$ cat src/rtl/product_accumulator.sv
`default_nettype none
// +--------------------------------------------------------------------------+
// | Module   : product_accumulator                                           |
// | Purpose  : Accumulates up to LEN unsigned products per frame and         |
// |            presents the frame sum and product count on a valid/ready     |
// |            output. Input and output both use valid/ready handshakes.     |
// | Revision : 1.0 - initial release                                         |
// +--------------------------------------------------------------------------+
module product_accumulator #(
  parameter int PROD_W = 8,
  parameter int LEN    = 4,
  parameter int CNT_W  = $clog2(LEN + 1),
  parameter int ACC_W  = PROD_W + $clog2(LEN)
) (
  input  logic              clk,
  input  logic              rst,
  input  logic              clear,
  input  logic              in_valid,
  output logic              in_ready,
  input  logic [PROD_W-1:0] in_prod,
  input  logic              in_last,
  output logic              out_valid,
  input  logic              out_ready,
  output logic [ACC_W-1:0]  out_sum,
  output logic [CNT_W-1:0]  out_n
);

  typedef enum logic [0:0] {
    ST_ACCUM = 1'b0,
    ST_HOLD  = 1'b1
  } state_t;

  localparam logic [CNT_W-1:0] c_LAST_IDX = CNT_W'(LEN - 1);

  state_t             state_q, state_d;
  logic [ACC_W-1:0]   acc_q,   acc_d;
  logic [CNT_W-1:0]   cnt_q,   cnt_d;
  logic [ACC_W-1:0]   sum_q,   sum_d;
  logic [CNT_W-1:0]   n_q,     n_d;
  logic               valid_q, valid_d;

  logic               w_accept;
  logic               w_final;
  logic [ACC_W-1:0]   w_acc_next;
  logic [CNT_W-1:0]   w_cnt_next;

  // Ready is a function of state and clear only, so it never depends on out_ready.
  assign in_ready   = (state_q == ST_ACCUM) && !clear;
  assign w_accept   = in_valid && in_ready;
  assign w_final    = (cnt_q == c_LAST_IDX) || in_last;
  assign w_acc_next = acc_q + {{(ACC_W - PROD_W){1'b0}}, in_prod};
  assign w_cnt_next = cnt_q + CNT_W'(1);

  assign out_valid  = valid_q;
  assign out_sum    = sum_q;
  assign out_n      = n_q;

  // Next-state logic: clear overrides everything except reset.
  always_comb begin
    state_d = state_q;
    acc_d   = acc_q;
    cnt_d   = cnt_q;
    sum_d   = sum_q;
    n_d     = n_q;
    valid_d = valid_q;

    if (clear) begin
      if (state_q == ST_ACCUM) begin
        acc_d = '0;
        cnt_d = '0;
      end else begin
        valid_d = 1'b0;
        state_d = ST_ACCUM;
      end
    end else begin
      case (state_q)
        ST_ACCUM: begin
          if (w_accept) begin
            if (w_final) begin
              sum_d   = w_acc_next;
              n_d     = w_cnt_next;
              valid_d = 1'b1;
              acc_d   = '0;
              cnt_d   = '0;
              state_d = ST_HOLD;
            end else begin
              acc_d = w_acc_next;
              cnt_d = w_cnt_next;
            end
          end
        end
        ST_HOLD: begin
          if (valid_q && out_ready) begin
            valid_d = 1'b0;
            state_d = ST_ACCUM;
          end
        end
        default: begin
          state_d = ST_ACCUM;
          valid_d = 1'b0;
        end
      endcase
    end
  end

  // State register with synchronous active-high reset.
  always_ff @(posedge clk) begin
    if (rst) begin
      state_q <= ST_ACCUM;
      acc_q   <= '0;
      cnt_q   <= '0;
      sum_q   <= '0;
      n_q     <= '0;
      valid_q <= 1'b0;
    end else begin
      state_q <= state_d;
      acc_q   <= acc_d;
      cnt_q   <= cnt_d;
      sum_q   <= sum_d;
      n_q     <= n_d;
      valid_q <= valid_d;
    end
  end

endmodule
`default_nettype wire

$ cat config.mk
export PLATFORM = ihp-sg13g2
export DESIGN_NAME = product_accumulator
export DESIGN_NICKNAME = d
export VERILOG_FILES = /design/src/rtl/product_accumulator.sv
export SDC_FILE = /design/constraint.sdc
export NUM_CORES = 1
export LEC_CHECK = 0
export ABC_AREA = 1
export BUFFER_PORTS_ARGS = -buffer_cell sg13g2_buf_1
export CAP_MARGIN = 20
export CORE_UTILIZATION = 40
export CTS_BUF_LIST = sg13g2_buf_16
export DETAILED_ROUTE_END_ITERATION = 6
export GPL_ROUTABILITY_DRIVEN = 0
export SETUP_SLACK_MARGIN = 0.05
export SLEW_MARGIN = 15
export SYNTH_ARGS = -nofsm -noshare
export SYNTH_HDL_FRONTEND = slang
export SYNTH_SLANG_ARGS = --single-unit
$ cat constraint.sdc
create_clock -name clk -period 1.2 [get_ports clk]
set_input_delay 0 -clock clk [delete_from_list [all_inputs] [get_ports clk]]
set_output_delay 0 -clock clk [all_outputs]
set_load 0.005 [all_outputs]
==> results.toml <==
[run_status]
status = "finished, violations left"
violations = "setup timing"

[critical_path]
startpoint_type = "register"
worstReg2RegEnd = "acc_q[8]"
reg2regPathDepth = 17
critPathRequiredTime_ns = 1.21
startpoint = "acc_q[1]"
crit_type = "reg2reg"
timing.rr.start = "acc_q[1]"
end_kind = "register"
worstPathArrival_ns = 1.33
path_max_fanout = 3
reg2reg_setup_slack_ns = -0.12
endpoint = "acc_q[8]"

[routing]
drt_iter0_markers = 61
wl_metal2_um = 2610
vias_per_cell = 4.74
drc = 0
wl_metal4_um = 23
routed_wl_um = 4590
metal3_length_um = 1950
firstDrtPassIters = 4
routedWlPerCell_um = 17.6
final_antenna_net_count = 0
vias = 1233

[sta]
period_needed_ns = 1.32
max_freq_ghz = 0.757
setup_viol = 8
max_slew_margin = 0.931
rsz0062_at_grt = "true"
fin_crit_sh = 1.10
worst_pin_slew_ns = 0.173
hold_slack_ns = 0.0710
hold_viol = 0
drv_fanout = 0
clock_skew_ns = 0.00270
fin_ws_ns = -0.120
slew_violations = 0

[clocking]
insertion_delay_ns = 0.14
clock_tree.buffer_depth = 2
cts_buffers = 5
cts_hold_buf = 0
path_clk_slew_ns = 0.02
cts_tree = "done"
root_buffer = "buf_16"
ctsHtreeMaxLevel = 2
clock_sinks = 28

[global_route]
grt_pass1_wl_um = 7590
grt_use_metal2 = 0.128
busiest_layer = "Metal2"
grt_overflow = 0
metal3_usage = 0.0767
grtUsageTotal = 0.0495
grt_pass1_vias = 1361
antenna_found_initial = 0
grt_max_degree = 9
metal4_usage = 0

[pwr]
p_per_area_mw_per_mm2 = 677
worst_ir_drop_vdd_v = 0.00544
leakage_uw = 0.196
finalPower_uw = 2390

[die]
ioPinCount = 29
initial_utilization = 0.416
taps = 0
rows = 21
die_y_um = 117
die_area_mm2 = 0.0136
dieWidth_um = 117
core-area_mm2 = 0.00644

[logic_synthesis]
avgSynthCellArea_um2 = 15.4
yosysWarnings = 1
netlist_instances = 174
synth.ff_latch_count = 28
synth_area_leaders = "dfrbpq_1 (51%), nand2_1 (8.7%), xor2_1 (8.1%)"
synth_cell_types = 18
synth_largest_area_cell = "dfrbpq_1"
synth-seq-area-share = 0.513
synth_area_mm2 = 0.00268
yosysTopAreaCellShare = 0.513

[flow_run]
cap_violations = 0

[hold_path]
hold_class = "in2reg"
hold_depth = 2

[layout]
mostFrequentLayoutCell = "buf_1"
mostFrequentLayoutCells = "buf_1 (53), nand2_1 (30), tiehi (28), dfrbpq_1 (26)"
fin_util = 0.549
fill_cells = 386
syn_to_final_growth_pct = 32.0
n_antenna_cell = 0
final_nets = 273
ff_latch_area_mm2 = 0.00138
drive_gt1_frac = 0.123
multi_input_area_mm2 = 0.00117

[place]
post-dp-hpwl_um = 3640
portBuffers = 28
==> synth_stat cells, drive strengths merged <==
cell and n:
nor3 2, xor2 15, nand3 2, nor2b 1, xnor2 2, buf 6, nand2 45, a21oi 25
o21ai 17, dfrbpq 28, inv 19, tiehi 1, a22oi 3, nor2 8
==> state kept, by name, summed over array words and instances (netlist names) <==
name	count
out_valid	1
out_sum	10
acc_q	10
out_n	3
state_q	1
cnt_q	3
==> metrics by stage <==
step                instances  setup WS [ns]  setup TNS, ns  cell area [um2]
floorplan                 201        -0.0756         -0.188             2870
CTS                       259        -0.0884         -0.414             3510
finish                    260         -0.120         -0.629             3530
global placement          249        -0.0554         -0.229             3240
global route              260         -0.223          -1.45             3530
detailed placement        249        -0.0839         -0.382             3240
==> metal layers <==
| metal | vias up | share of wire |
|---|---|---|
| Metal5 | - | 0 |
| Metal4 | 0 | 0.0050 |
| Metal3 | 6 | 0.43 |
| Metal2 | 504 | 0.57 |
| Metal1 | 723 | - |
==> how the worst min path moves through the flow <==
stage / from / to / slack [ns]
after detailed placement: clear / state_q / 0.21
after floorplan: clear / in_ready / 0.03
after global placement: clear / state_q / 0.21
final: clear / state_q / 0.07
after global routing: clear / state_q / 0.08
after CTS: clear / state_q / 0.07
==> critical path, cell delays in order (launching register included) <==
cell and delay [ns]:
dfrbpq_2 0.19, nor2_2 0.04, o21ai_1 0.12, nand2_1 0.09, nand2_2 0.05, nand2_2 0.05, nand2_2 0.04, nand2_2 0.05
nand2_2 0.04, nand2_2 0.05, nand2_2 0.04, nand2_2 0.05, nand2_2 0.04, nand2_2 0.05, nand2_2 0.05, xor2_1 0.14
nand2_2 0.07, a21oi_2 0.06
==> repair_timing <==
item                                    CTS  global route
gates resized for setup                   4             4
hold endpoints to repair                  0             0
pin swaps                                 3             3
setup buffers                             2             1
endpoints found under the setup margin    8            15
==> power by group <==
| group | internal (uW) | total, uW | switching (uW) |
|---|---|---|---|
| Combinational | 68.2 | 174 | 106 |
| Clock | 615 | 891 | 276 |
| Sequential | 1310 | 1330 | 13.6 |
==> cell families after synthesis <==
group | Yosys count | share of synthesized area
simple gates | 58 | 0.180
compound gates | 45 | 0.157
flops | 28 | 0.513
buf+inv | 25 | 0.0563
xor+xnor | 17 | 0.0922
other cells | 1 | 0.00271
==> final cells by class <==
type                            instances  share of cell area
Clock buffer                            5              0.0642
Sequential cell                        28               0.389
Tie cell                               28              0.0575
Timing Repair Buffer                   57               0.123
Inverter                               19              0.0298
Multi-Input combinational cell        120               0.331
Clock inverter                          3             0.00462
Note: power is estimated with default switching activity, not from simulation.
